[config.mk]
export PLATFORM = ihp-sg13g2
export DESIGN_NAME = irig_sync_ctrl
export DESIGN_NICKNAME = d
export VERILOG_FILES = /design/src/rtl/irig_sync_ctrl.sv
export SDC_FILE = /design/constraint.sdc
export NUM_CORES = 1
export LEC_CHECK = 0
export BUFFER_PORTS_ARGS = -buffer_cell sg13g2_buf_4
export CELL_PAD_IN_SITES_DETAIL_PLACEMENT = 1
export CELL_PAD_IN_SITES_GLOBAL_PLACEMENT = 1
export CORE_ASPECT_RATIO = 1.25
export CORE_MARGIN = 25
export CORE_UTILIZATION = 42
export CTS_CLUSTER_SIZE = 7
export DETAILED_ROUTE_END_ITERATION = 8
export PLACE_DENSITY = 0.82
export SETUP_SLACK_MARGIN = 0.1
export SYNTH_ARGS = -nofsm -noshare
export SYNTH_HDL_FRONTEND = slang
export SYNTH_SLANG_ARGS = --single-unit
[constraint.sdc]
create_clock -name clk -period 4.1 [get_ports clk]
set_clock_uncertainty 0.1 [all_clocks]
set_input_delay 1.025 -clock clk [delete_from_list [all_inputs] [get_ports clk]]
set_output_delay 1.025 -clock clk [all_outputs]
set_load 0.01 [all_outputs]
[src/rtl/irig_sync_ctrl.sv]
// irig_sync_ctrl: disciplines a local seconds/sub-seconds time base to an
// IRIG decoder's second pulse, free-runs through short pps outages
// (holdover), regenerates a second pulse, and offers a one-deep event
// capture register with overrun flag.
//
// Ports:
//   clk, rst (async, active-low)
//   pps, ts_sec_day[16:0]     decoder second boundary + seconds-of-day
//   cap_strobe, cap_ack       capture request / consumer read acknowledge
//   state[1:0], locked        sync FSM state (0 UNLOCKED,1 ACQUIRE,2 LOCKED,3 HOLDOVER)
//   pps_out                   regenerated 1-cycle second pulse (registered)
//   sec_out[16:0], subsec_out[23:0]   local time base
//   cap_valid, cap_sec, cap_subsec, cap_locked, cap_overrun   capture registers
//
// Capture handshake: cap_strobe is a request pulse; the snapshot is taken
// when cap_valid is low, or when cap_ack arrives in the same cycle (the ack
// frees the register that very cycle). A strobe that finds cap_valid high
// without an ack is dropped and recorded in sticky cap_overrun until ack.
module irig_sync_ctrl #(
  parameter int CLK_HZ     = 10000000,
  parameter int TOL        = 100,
  parameter int HOLDOVER_S = 10
) (
  input  logic        clk,
  input  logic        rst,
  input  logic        pps,
  input  logic [16:0] ts_sec_day,
  input  logic        cap_strobe,
  input  logic        cap_ack,
  output logic [1:0]  state,
  output logic        locked,
  output logic        pps_out,
  output logic [16:0] sec_out,
  output logic [23:0] subsec_out,
  output logic        cap_valid,
  output logic [16:0] cap_sec,
  output logic [23:0] cap_subsec,
  output logic        cap_locked,
  output logic        cap_overrun
);

  typedef enum logic [1:0] {
    UNLOCKED = 2'd0,
    ACQUIRE  = 2'd1,
    LOCKED   = 2'd2,
    HOLDOVER = 2'd3
  } state_e;

  localparam logic [31:0] GOOD_LO = 32'(CLK_HZ - 1 - TOL);
  localparam logic [31:0] GOOD_HI = 32'(CLK_HZ - 1 + TOL);
  localparam logic [31:0] HOLD_AT = 32'(CLK_HZ + TOL - 1);
  localparam logic [31:0] ACQ_TO  = 32'(CLK_HZ + TOL);
  localparam logic [31:0] WRAP_AT = 32'(CLK_HZ - 1);
  localparam logic [23:0] TOL_SS  = 24'(TOL);
  localparam logic [15:0] HO_LIM  = 16'(HOLDOVER_S);
  localparam logic [16:0] SEC_MAX = 17'd86399;

  state_e      state_q, state_d;
  logic [23:0] subsec_q, subsec_d;
  logic [16:0] sec_q, sec_d;
  logic        good_q, good_d;       // one good pps already seen in ACQUIRE
  logic [15:0] ho_q, ho_d;           // seconds spent in holdover
  logic        pps_out_q, pps_out_d;

  logic        cap_valid_q, cap_valid_d;
  logic [16:0] cap_sec_q, cap_sec_d;
  logic [23:0] cap_subsec_q, cap_subsec_d;
  logic        cap_locked_q, cap_locked_d;
  logic        cap_ovr_q, cap_ovr_d;

  logic [31:0] sub32;
  logic        ts_ok, pps_good, locked_w;
  logic [16:0] sec_inc;
  logic [23:0] subsec_inc;

  assign sub32      = {8'd0, subsec_q};
  assign ts_ok      = (ts_sec_day <= SEC_MAX);
  assign pps_good   = pps && ts_ok && (sub32 >= GOOD_LO) && (sub32 <= GOOD_HI);
  assign sec_inc    = (sec_q == SEC_MAX) ? 17'd0 : sec_q + 17'd1;
  assign subsec_inc = (subsec_q == 24'hFFFFFF) ? subsec_q : subsec_q + 24'd1;
  assign locked_w   = (state_q == LOCKED) || (state_q == HOLDOVER);

  // Sync FSM and time base.
  always_comb begin
    state_d   = state_q;
    subsec_d  = subsec_inc;
    sec_d     = sec_q;
    good_d    = good_q;
    ho_d      = ho_q;
    pps_out_d = 1'b0;

    // A pps always realigns the time base, whatever the state.
    if (pps) begin
      subsec_d = 24'd0;
      if (ts_ok) sec_d = ts_sec_day;
    end

    case (state_q)
      UNLOCKED: begin
        if (pps) begin
          state_d = ACQUIRE;
          good_d  = 1'b0;
        end
      end
      ACQUIRE: begin
        if (pps) begin
          if (pps_good) begin
            if (good_q) begin
              state_d   = LOCKED;
              good_d    = 1'b0;
              pps_out_d = 1'b1;
            end else begin
              good_d = 1'b1;
            end
          end else begin
            good_d = 1'b0;
          end
        end else if (sub32 >= ACQ_TO) begin
          state_d = UNLOCKED;
          good_d  = 1'b0;
        end
      end
      LOCKED: begin
        if (pps) begin
          if (pps_good) begin
            pps_out_d = 1'b1;
          end else begin
            state_d = ACQUIRE;
            good_d  = 1'b0;
          end
        end else if (sub32 == HOLD_AT) begin
          // Pulse is TOL cycles late, so the local second is TOL cycles old.
          state_d   = HOLDOVER;
          subsec_d  = TOL_SS;
          sec_d     = sec_inc;
          ho_d      = 16'd1;
          pps_out_d = 1'b1;
        end
      end
      HOLDOVER: begin
        if (pps) begin
          state_d = ACQUIRE;
          good_d  = 1'b0;
          ho_d    = 16'd0;
        end else if (sub32 == WRAP_AT) begin
          subsec_d  = 24'd0;
          sec_d     = sec_inc;
          pps_out_d = 1'b1;
          ho_d      = ho_q + 16'd1;
          if (ho_q + 16'd1 >= HO_LIM) begin
            state_d = UNLOCKED;
            ho_d    = 16'd0;
          end
        end
      end
      default: state_d = UNLOCKED;
    endcase
  end

  // Capture registers; snapshot uses current-cycle (pre-pps) values.
  always_comb begin
    cap_valid_d  = cap_valid_q;
    cap_sec_d    = cap_sec_q;
    cap_subsec_d = cap_subsec_q;
    cap_locked_d = cap_locked_q;
    cap_ovr_d    = cap_ovr_q;
    if (cap_ack) begin
      cap_valid_d = 1'b0;
      cap_ovr_d   = 1'b0;
    end
    if (cap_strobe) begin
      if (!cap_valid_q || cap_ack) begin
        cap_valid_d  = 1'b1;
        cap_sec_d    = sec_q;
        cap_subsec_d = subsec_q;
        cap_locked_d = locked_w;
      end else begin
        cap_ovr_d = 1'b1;
      end
    end
  end

  always_ff @(posedge clk or negedge rst) begin
    if (!rst) begin
      state_q      <= UNLOCKED;
      subsec_q     <= 24'd0;
      sec_q        <= 17'd0;
      good_q       <= 1'b0;
      ho_q         <= 16'd0;
      pps_out_q    <= 1'b0;
      cap_valid_q  <= 1'b0;
      cap_sec_q    <= 17'd0;
      cap_subsec_q <= 24'd0;
      cap_locked_q <= 1'b0;
      cap_ovr_q    <= 1'b0;
    end else begin
      state_q      <= state_d;
      subsec_q     <= subsec_d;
      sec_q        <= sec_d;
      good_q       <= good_d;
      ho_q         <= ho_d;
      pps_out_q    <= pps_out_d;
      cap_valid_q  <= cap_valid_d;
      cap_sec_q    <= cap_sec_d;
      cap_subsec_q <= cap_subsec_d;
      cap_locked_q <= cap_locked_d;
      cap_ovr_q    <= cap_ovr_d;
    end
  end

  assign state       = state_q;
  assign locked      = locked_w;
  assign pps_out     = pps_out_q;
  assign sec_out     = sec_q;
  assign subsec_out  = subsec_q;
  assign cap_valid   = cap_valid_q;
  assign cap_sec     = cap_sec_q;
  assign cap_subsec  = cap_subsec_q;
  assign cap_locked  = cap_locked_q;
  assign cap_overrun = cap_ovr_q;

endmodule

==> After elaboration in Yosys (flattened, before gate mapping) <==
Cells that the tools add are included.
{ "classes": {"n_addsub": 3, "magnitude_cmp": 5, "n_eq_ne": 20, "muxes": 56, "n_reduce_logical": 13} }
{ "ops": {"columns": ["cell", "count"], "rows": [
  ["two-way mux 24 bit", 6],
  ["two-way mux 17 bit", 7],
  ["two-way mux 16 bit", 5],
  ["equality test 24 bit (second input constant)", 3],
  [">= comparator 24 bit (second input constant)", 2],
  ["one-hot mux 24 bit (2 select lines)", 1],
  ["one-hot mux 17 bit (2 select lines)", 1],
  ["one-hot mux 16 bit (2 select lines)", 1],
  ["adder 24 x 1 -> 24 bit (second input constant)", 1],
  ["less-or-equal comparator 24 bit (second input constant)", 1],
  ["two-way mux 2 bit", 11],
  ["two-way mux 1 bit", 21],
  ["adder 17 x 1 -> 17 bit (second input constant)", 1],
  ["equality test 17 bit (second input constant)", 1],
  ["less-or-equal comparator 17 bit (second input constant)", 1],
  ["adder 16 x 1 -> 16 bit (second input constant)", 1],
  [">= comparator 16 x 4 -> 1 bit (second input constant)", 1],
  ["inequality test 3 bit (second input constant)", 4],
  ["inequality test 3 x 2 -> 1 bit (second input constant)", 3],
  ["inequality test 2 bit (second input constant)", 4],
  ["one-hot mux 2 bit (4 select lines)", 1],
  ["AND reduction 4 bit", 2],
  ["AND reduction 8 bit", 1],
  ["one-hot mux 1 bit (3 select lines)", 2],
  ["10 further kinds", 15]
]} }
{ "totals": {"reg_bits": 105, "output_inout_bits": 89, "wordCells": 108} }

==> Depth between registers and ports, before layout <==
Gate-level depths: netlist of the first run.
{ "depth": {"ltp_word": 7, "ltp_mapped": 9, "mapped_depth_nobuf": 6} }

==> Worst setup path before layout of the first run <==
Ideal clock, no wire load.
{ "synth_path": {"path_kind": "input port to flip-flop", "startpoint": "input port ts_sec_day[10]", "endpoint": "register state_q[1] (netlist: state[1])", "setup_ns": 0.128, "arrival_time_ns": 1.936, "t_required_ns": 3.872, "path_slack_ns": 1.936, "stages": 7, "n_path_buf": 1, "path_cell_list": "nor4_1 -> a221oi_1 -> buf_1 -> nand2b_1 -> nor3_1 -> nand4_1 -> o21ai_1"} }
{ "synth_via": {"elab_chain_cells": 6} }
{ "synth_lines": {"columns": ["element", "line_no", "text"], "rows": [
  ["start: declaration", "27", "input logic [16:0] ts_sec_day,"],
  ["less-or-equal comparator 17 bit *", "77", "assign ts_ok = (ts_sec_day <= SEC_MAX);"],
  ["logical AND 1 bit * (3 in a row)", "78", "assign pps_good = pps && ts_ok && (sub32 >= GOOD_LO) && (sub32 <= GOOD_HI);"],
  ["inequality test 3 bit (no source line)", null, null],
  ["AND reduction 8 bit (no source line) *", null, null],
  ["end signal: assignment", "197", "state_q <= state_d;"],
  ["end: declaration", "58", "state_e state_q, state_d;"]
]} }
Every way passes the cells marked *; elsewhere a longest branch is shown, timed or not.
A chain may end at the register's enable or synchronous reset.

==> Worst setup path in the final report of the first run <==
{ "layout_path": {"startpoint": "register subsec_q[1] (netlist: subsec_out[1])", "endpoint": "register subsec_q[0] (netlist: subsec_out[0])"} }
{ "layout_via": {"elab_chain_cells": 6} }
{ "layout_lines": {"columns": ["element", "line_no", "text"], "rows": [
  ["start: declaration", "59", "logic [23:0] subsec_q, subsec_d;"],
  ["start signal: assignment", "198", "subsec_q <= subsec_d;"],
  ["equality test 24 bit", "80", "assign subsec_inc = (subsec_q == 24'hFFFFFF) ? subsec_q : subsec_q + 24'd1;"],
  ["two-way mux 24 bit", "80", null],
  ["two-way mux 24 bit", "93", "if (pps) begin"],
  ["two-way mux 24 bit, on equally long branches", "145, 131", null],
  ["two-way mux 24 bit, on equally long branches", "141, 124", null],
  ["one-hot mux 24 bit (2 select lines) *", "98", "case (state_q)"],
  ["named net subsec_d[0]", "59", null]
]} }
The timed path passes the listed nets; every way through them passes the cells marked *.

==> metrics.cfg, run 1 <==
[clock_network]
cts_made_buffers = 17
clock-sinks = 93
path_clk_slew_ns = 0.03
cts_setup_buffers = 0
clk_latency_ns = 0.30
htreeDepth = 4
cts_tree = done
clockBufferDepth = 2
root_buffer = buf_8
cts_hold_buffers = 0
post_cts_resized = 0

[sta]
drv_fanout = 1
fin_hold_ws_ns = 0.1893
hold_viol = 0
max_slew_margin_pct = 80.31
setup-violations-final = 0
rsz0062_at_grt = false
max_freq_mhz = 389.5
fin_setup_tns_ns = 0
period_minus_slack_ns = 2.567
tightest_slew_ns = 0.4937
period_share_pct = 62.62
drv_slew = 0

[routing]
ant_nets = 0
wl_per_cell_um = 34.31
wl_metal4_um = 608
vias_per_cell = 6.718
route.vias.total = 4380
route.detailed.drc = 0
routed-wl-metal3_mm = 9.524
wl_metal2_mm = 12.20
routed_wl_mm = 22.37
drt_iter0_drc = 214
dr.pass1.iters = 4

[worst_setup_path]
cp_common_cell = buf_1
rr_worst_depth = 7
cp-end-kind = register
path_class = register to register
crit_path_max_incr_delay_ns = 0.42
arrival_ns = 2.63
crit_chain = nand4_1 > nor4_2 > and4_2 > nand3_1 > buf_1 > buf_1 > a21oi_1
crit_path_max_fanout = 8
start_kind = register
crit_required_ns = 4.16
crit_slowest_cell = nand3_1

[global_route]
grt_pass1_vias = 4595
grt_first_pass_wirelength_mm = 34.00
antenna_found_initial = 0
grt_usage_pct = 7.606
grt.overflow.total = 0
grt_max_degree = 17

[floorplan]
tapCellCount = 0
io_pins = 111
placeableCoreArea_um2 = 21530
rows = 43
initial_core_util_pct = 43.36
die_y_um = 216.7
dieArea_um2 = 39730
dieWidth_um = 183.4

[power]
p_per_area_nw_per_um2 = 214.9
max-vdd-ir-drop_mv = 3.668
p_leak_nw = 653.1

[run_status]
status = complete, but fails checks
violations = fanout limit

[placed_design]
gp_congestion = 0.5446
port_buffers = 110
hpwl_mm = 17.82

[final_layout]
drive_above_1_share_pct = 23.47
syn2layout_area_growth_pct = 23.20
multi_input_comb_area_um2 = 4128
final_nets = 673
n_fill_cell = 1391
seqCellArea_um2 = 4556
diodes = 0

[logic_synthesis]
yosysWarnings = 1
postSynthCellCount = 520
ys_ff_latch = 93
ys_seq_area_share_pct = 48.80
synth_nets = 542
syn_avg_cell_area_um2 = 17.96
syn_area_um2 = 9337
ys_types = 34

[min_path]
hold_path_class = register to register
whs_path_depth = 2

[run]
max_cap_viol_count = 0

## synthesized netlist by cell type (all sizes together)
| library cell | count | area, um^2 |
|---|---|---|
| nand2 | 40 | 290.3 |
| or3 | 2 | 25.40 |
| mux2 | 47 | 856.4 |
| dfrbpq | 93 | 4556 |
| inv | 20 | 108.9 |
| nand2b | 13 | 117.9 |
| a22oi | 10 | 108.5 |
| or2 | 2 | 18.14 |
| buf | 46 | 544.3 |
| nand3b | 3 | 38.10 |
| nand4 | 23 | 250.4 |
| and4 | 9 | 132.5 |
| nor4 | 13 | 174.2 |
| a21o | 8 | 101.6 |
| a21oi | 40 | 471.7 |
| nor3 | 15 | 136.1 |
| xor2 | 10 | 145.2 |
| or4 | 2 | 29.03 |
| nor2 | 20 | 145.2 |
| o21ai | 37 | 335.7 |
| and2 | 13 | 117.9 |
| and3 | 8 | 101.6 |
| nor2b | 7 | 63.50 |
| xnor2 | 18 | 261.3 |
| nand3 | 18 | 163.3 |
| a221oi | 3 | 43.55 |
## area by class of cell
type	count	share of cell area, %
flip-flops and latches	93	39.61
multi-input cells	361	35.88
repair buffers	158	16.91
inverters	20	0.9464
clock inverters	3	0.1420
clock buffers	17	6.514
## worst paths after layout
| kind | startpoint | to | slack [ns] |
|---|---|---|---|
| setup / recovery | subsec_out[1] | subsec_out[0] | 1.53 |
| hold / removal | cap_overrun | cap_overrun | 0.19 |
| setup reg to reg | subsec_out[1] | subsec_out[0] | 1.53 |
| hold reg to reg | cap_overrun | cap_overrun | 0.19 |
| max in group asynchronous | rst | sec_out[5] | 2.28 |
| min in group asynchronous | rst | cap_overrun | 0.83 |
## state kept, by name (all words and copies together) (netlist names), 2 cells and up
register,cells
sec_out,17
cap_subsec,24
state,2
ho_q,4
subsec_out,24
cap_sec,17
## per-layer routing
metal   vias up  global-route usage (%)  share of wire (%)
Metal1     2173                       -                  -
Metal2     2104                   20.08                 55
Metal3       99                   11.21                 43
Metal4        4                 0.06653                2.7
Metal5        -                       0               0.16
## per-stage QoR
step / setup slack [ns] / instance area, um^2 / utilization [%] / std cells / total power [mW]
6_report: 1.533 / 11500 / 53.42 / 652 / 2.472
5_1_grt: 1.410 / 11500 / 53.42 / 652 / 2.546
4_1_cts: 1.544 / 11500 / 53.42 / 652 / 2.490
3_5_place_dp: 1.577 / 10740 / 49.87 / 632 / 1.623
3_3_place_gp: 1.654 / 10740 / 49.87 / 632 / 1.613
2_1_floorplan: 1.936 / 9337 / - / 520 / 1.475
## cell usage in the layout (no fill, tap or decap)
cell type	n
buf_16	16
o21ai_1	37
buf_4	110
nand3_1	18
and4_1	8
nor3_1	15
nor4_1	10
nor2_1	20
xor2_1	10
a21o_1	8
nand2b_1	13
or3_1	2
and3_1	8
a221oi_1	3
and4_2	1
dfrbpq_1	93
nand4_1	23
a22oi_1	10
nand2_1	40
buf_1	48
a21oi_2	20
or4_1	2
mux2_2	2
buf_8	1
and2_1	13
xnor2_1	18
or2_1	2
mux2_1	45
nand3b_1	3
nor4_2	3
nor2b_1	7
inv_1	23
a21oi_1	20
## critical path, delay by kind of cell (launching register included)
| kind | cells | cell delay, ns |
|---|---|---|
| and+or+nand+nor | 4 | 1.44 |
| buffers and inverters | 2 | 0.50 |
| DFF | 1 | 0.27 |
| AOI/OAI and AO/OA | 1 | 0.12 |
## power by group
part,switching [mW],internal (mW),total (mW)
combinational,0.114,0.137,0.251
clock,0.277,0.586,0.863
sequential,0.0481,1.31,1.36
## kinds of logic after synthesis
family                    share of synthesized area [%]
DFF                                               48.80
and+or+nand+nor                                   19.32
buffers and inverters                             6.996
xor gates and xnor gates                          4.353
muxes                                             9.173
AOI/OAI and AO/OA                                 11.36
(Power assumes the default switching activity.)
==> run 2, diff against run 1 <==
- ABC_AREA: default -> 1
- PLACE_DENSITY: 0.82 -> 0.84
- clock period: 4.1 -> 2.61 ns (I/O delays scaled with it)
==> run 2 against run 1 <==
The run still ends with fanout limit unresolved. Setup slack worse by 1.1 ns. Sequential cell count stayed put. Via count is 7.3% higher. Global-route usage is 0.49 points higher. Register-to-register slack worse by 1.1 ns. Critical path type unchanged. Cell count is 16% higher.
==> metrics.cfg, run 2 <==
[power]
max-vdd-ir-drop_mv = 6.184
p_total_mw = 4.037
p_per_area_nw_per_um2 = 350.2
p_leak_nw = 619.7

[run_status]
violations = fanout limit
status = complete, but fails checks

[clock_network]
cts_hold_buffers = 0
root_buffer = buf_8
cts_tree = done
clock-sinks = 93
post_cts_resized = 0
clockBufferDepth = 2
cts_made_buffers = 17
clk_latency_ns = 0.30
cts_setup_buffers = 0
path_clk_slew_ns = 0.03
htreeDepth = 4

[sta]
fin_hold_ws_ns = 0.1901
drv_fanout = 1
fin_setup_tns_ns = 0
drv_slew = 0
tightest_slew_ns = 0.3223
hold_viol = 0
max_freq_mhz = 459.8
setup-violations-final = 0
period_minus_slack_ns = 2.175
fin_ws_ns = 0.4350
rsz0062_at_grt = false
period_share_pct = 83.33
max_slew_margin_pct = 87.15

[worst_setup_path]
r2r_start = subsec_out[5]
startpoint = subsec_out[5]
start_kind = register
crit_chain = nand3_1 > nor3_2 > nand3_1 > nor3_2 > nand2_2 > nor3_2 > nand2_2 > nor2_2 > inv_4 > buf_1 > a21oi_2
cp_common_cell = nor3_2
crit_path_max_fanout = 8
rr_worst_depth = 11
crit_slowest_cell = nand3_1
crit_required_ns = 2.68
worstSetupEndpoint = subsec_out[10]
arrival_ns = 2.24
cp-end-kind = register
crit_path_max_incr_delay_ns = 0.30
r2r_end = subsec_out[10]
reg2reg_setup_slack_ns = 0.44
path_class = register to register

[placed_design]
hpwl_mm = 18.99
gp_congestion = 0.5354
port_buffers = 110
pre_cts_ws_ns = 0.4519
dp.cells = 737

[final_layout]
final_nets = 778
final_common_cell = nand2_1
syn2layout_area_growth_pct = 26.07
drive_above_1_share_pct = 23.51
diodes = 0
final_cells = 757
n_fill_cell = 1464
layout_common_cells = nand2_1, buf_4, dfrbpq_1

[logic_synthesis]
syn_area_um2 = 9145
synth_largest_area_cell = dfrbpq_1
yosysWarnings = 1
ys_types = 32
ys_ff_latch = 93
yosysMostFrequentCell = nand2_1
yosys-top-cells-area = dfrbpq_1, nand2_1, o21ai_1
syn_avg_cell_area_um2 = 15.04
postSynthCellCount = 608
synth.top_cell.area_share_pct = 49.82
synth_nets = 630
synthFlopType = dfrbpq_1
ys_seq_area_share_pct = 49.82
ys_top_cells_by_count = nand2_1, dfrbpq_1, o21ai_1

[global_route]
grt_usage_pct = 8.093
antenna_found_initial = 0
grt_max_degree = 17
grt.overflow.total = 0
grt_first_pass_wirelength_mm = 35.81
grt_pass1_vias = 4928

[routing]
wl_per_cell_um = 30.55
vias_per_cell = 6.209
routed_wl_mm = 23.12
dr.pass1.iters = 4
route.vias.total = 4700
route.detailed.drc = 0
drt_iter0_drc = 266
ant_nets = 0

[floorplan]
die_y_um = 215.0
tapCellCount = 0
dieArea_um2 = 39120
dieWidth_um = 182.0
initial_core_util_pct = 42.78
io_pins = 111
rows = 43
placeableCoreArea_um2 = 21380

[min_path]
hold_path_class = register to register

[run]
max_cap_viol_count = 0

## run 2: cell types whose count changed in the layout (fill, tap and decap cells not counted), sizes merged, moves of 4 or more
cell   previous run  this run
nand2            40       142
and4              9         0
nor4             13         5
buf             175       171
a21o              8         4
nand4            23         9
and3              8         0
and2             13         2
o21ai            37        60
nor2             20        52
mux2             47         7
nand3            18        40
xor2             10         0
inv              23        69
## run 2: power by group
part           total [mW]  internal, mW  switching (mW)
Sequential           2.18          2.09          0.0861
Combinational       0.498         0.218           0.279
Clock                1.36         0.921           0.438
Total                4.04          3.23           0.803
## run 2: worst min-delay path by stage
stage                            from     endpoint  cells past startpoint
after CTS                  cap_sec[8]   cap_sec[8]                      2
after floorplan                good_q       good_q                      2
after detailed placement   cap_sec[8]   cap_sec[8]                      2
after global routing       cap_sec[8]   cap_sec[8]                      2
after global placement    cap_overrun  cap_overrun                      2
final                      cap_sec[8]   cap_sec[8]                      2
## run 2: cells by family after synthesis
family                 share of synthesized area, %
AO/OA/AOI/OAI                                 12.62
buffers and inverters                         7.500
flip-flops                                    49.82
multiplexers                                  1.409
XOR/XNOR                                      2.540
AND/OR/NAND/NOR                               26.11
## run 2: area by class of cell
cell class | instances | area [um^2] | area share (%)
Timing Repair Buffer | 154 | 1921 | 16.67
Inverter | 66 | 382.8 | 3.321
Clock buffer | 17 | 749.3 | 6.500
Clock inverter | 3 | 16.33 | 0.1416
Multi-Input combinational cell | 424 | 3903 | 33.85
Sequential cell | 93 | 4556 | 39.52
## run 2: worst max-delay path: cells and delay by family, from the launching register on
family | cells | cell delay, ns
flops | 1 | 0.26
simple gates | 8 | 1.34
compound gates | 1 | 0.09
buf+inv | 2 | 0.24
## run 2: routing by layer
layer,vias up,wire (um),GRT usage [%]
Metal1,2365,-,-
Metal2,2240,13260,22.43
Metal3,95,9278,11.34
Metal4,0,582,0
Metal5,-,0,0
## run 2: metrics by stage
stage	util [%]	instance area, um^2
after floorplan	-	9145
after global placement	50.35	10760
after detailed placement	50.35	10760
after CTS	53.93	11530
after global routing	53.93	11530
final	53.93	11530
==> run 3, diff against run 2 <==
- ABC_AREA: 1 -> 0
- PLACE_DENSITY: 0.84 -> 0.82
- clock period: 2.61 -> 2.21 ns (I/O delays scaled with it)
==> run 3 against run 2 <==
The flow still finishes with violations (fanout limit). Combinational power decreased by 4.4%. Via count decreased by 4.7%. Die area increased by 1.6%. First-iteration DRC count decreased by 14%. Routed wire length decreased by 0.70%. Cell area increased by 0.98%. Sequential power increased by 16%. Global-route usage decreased by 0.33 points. Critical endpoint is now subsec_out[12].
==> metrics.cfg, run 3 (same netlist as run 1, synthesis figures left out) <==
[worst_setup_path]
crit_required_ns = 2.28
arrival_ns = 1.95
start_kind = register
cp-end-kind = register
path_class = register to register
r2r_start = subsec_out[11]
crit_path_max_fanout = 7
startpoint = subsec_out[11]

[final_layout]
final_cells = 668
diodes = 0
n_fill_cell = 1394
layout_common_cells = buf_4, dfrbpq_1, buf_1
drive_above_1_share_pct = 23.80
final_common_cell = buf_4
final_nets = 689
syn2layout_area_growth_pct = 24.68

[global_route]
grt_first_pass_wirelength_mm = 34.91
gr-usage-metal4_pct = 0
grt_use_metal3_pct = 11.40
grt.overflow.total = 0
gr-usage-metal2_pct = 20.63
grt_busiest_layer = Metal2
grt_max_degree = 17
antenna_found_initial = 0
grt_pass1_vias = 4668
grt_usage_pct = 7.768

[floorplan]
io_pins = 111
initial_core_util_pct = 43.36
dieArea_um2 = 39730
rows = 43
tapCellCount = 0
dieWidth_um = 183.4
placeableCoreArea_um2 = 21530
die_y_um = 216.7

[routing]
route.detailed.drc = 0
routed-wl-metal3_mm = 9.556
drt_iter0_drc = 228
routed_wl_mm = 22.96
wl_metal4_um = 674
vias_per_cell = 6.704
ant_nets = 0
wl_metal2_mm = 12.70
wl_per_cell_um = 34.37
dr.pass1.iters = 5
route.vias.total = 4478

[sta]
drv_slew = 0
fin_hold_ws_ns = 0.1902
period_minus_slack_ns = 1.885
fin_ws_ns = 0.3251
fin_setup_tns_ns = 0
hold_viol = 0
rsz0062_at_grt = false
tightest_slew_ns = 0.4125
max_freq_mhz = 530.5
period_share_pct = 85.29
max_slew_margin_pct = 83.55
setup-violations-final = 0
drv_fanout = 1

[run]
max_cap_viol_count = 0

[clock_network]
cts_made_buffers = 17
post_cts_resized = 0
cts_tree = done
clock-sinks = 93
htreeDepth = 4
root_buffer = buf_8
cts_hold_buffers = 0
clk_latency_ns = 0.30
cts_setup_buffers = 0
path_clk_slew_ns = 0.03
clockBufferDepth = 2

[placed_design]
gp_congestion = 0.5440
hpwl_mm = 18.34
dp.cells = 648
pre_cts_ws_ns = 0.3038
port_buffers = 110

[run_status]
violations = fanout limit
status = complete, but fails checks

[min_path]
hp-start = cap_subsec[4]
hold_path_class = register to register

[power]
max-vdd-ir-drop_mv = 10.15
p_per_area_nw_per_um2 = 395.1
p_leak_nw = 638.9

[run 3: power breakdown]
part | internal, mW | total, mW | switching (mW)
registers | 2.43 | 2.52 | 0.0872
logic | 0.259 | 0.476 | 0.217
clock network | 1.09 | 1.61 | 0.521
total | 3.77 | 4.60 | 0.825
[run 3: final timing paths]
kind	to	slack (ns)	depth (start not counted)
max	subsec_out[12]	0.33	7
min	cap_subsec[4]	0.19	2
max reg2reg	subsec_out[12]	0.33	7
min reg2reg	cap_subsec[4]	0.19	2
max in group asynchronous	cap_sec[8]	1.09	3
min in group asynchronous	cap_subsec[6]	0.38	1
[run 3: layout make-up]
cell class,instances,area [um^2],area share (%)
timing repair buffer,174,2083,17.89
sequential,93,4556,39.14
inverter,20,108.9,0.9352
clock buffer,17,749.3,6.437
multi-input combinational,361,4128,35.46
clock inverter,3,16.33,0.1403
[run 3: per-stage QoR]
| step | area (um^2) | total power [mW] | util [%] |
|---|---|---|---|
| 6_report | 11640 | 4.600 | 54.06 |
| 5_1_grt | 11640 | 4.742 | 54.06 |
| 4_1_cts | 11640 | 4.638 | 54.06 |
| 3_5_place_dp | 10880 | 3.017 | 50.51 |
| 3_3_place_gp | 10880 | 2.996 | 50.51 |
| 2_1_floorplan | 9337 | 2.737 | - |
[run 3: critical path, stage by stage (launching register included)]
cell      delay [ns]
dfrbpq_1        0.27
and3_1          0.17
nand4_1         0.23
nor2_1          0.19
and4_2          0.25
nand3_1         0.25
buf_2           0.21
a21oi_2         0.08
[run 3: layer usage]
layer	share of wire, %	vias up
Metal5	0.11	-
Metal4	2.9	3
Metal3	42	125
Metal1	-	2208
Metal2	55	2142
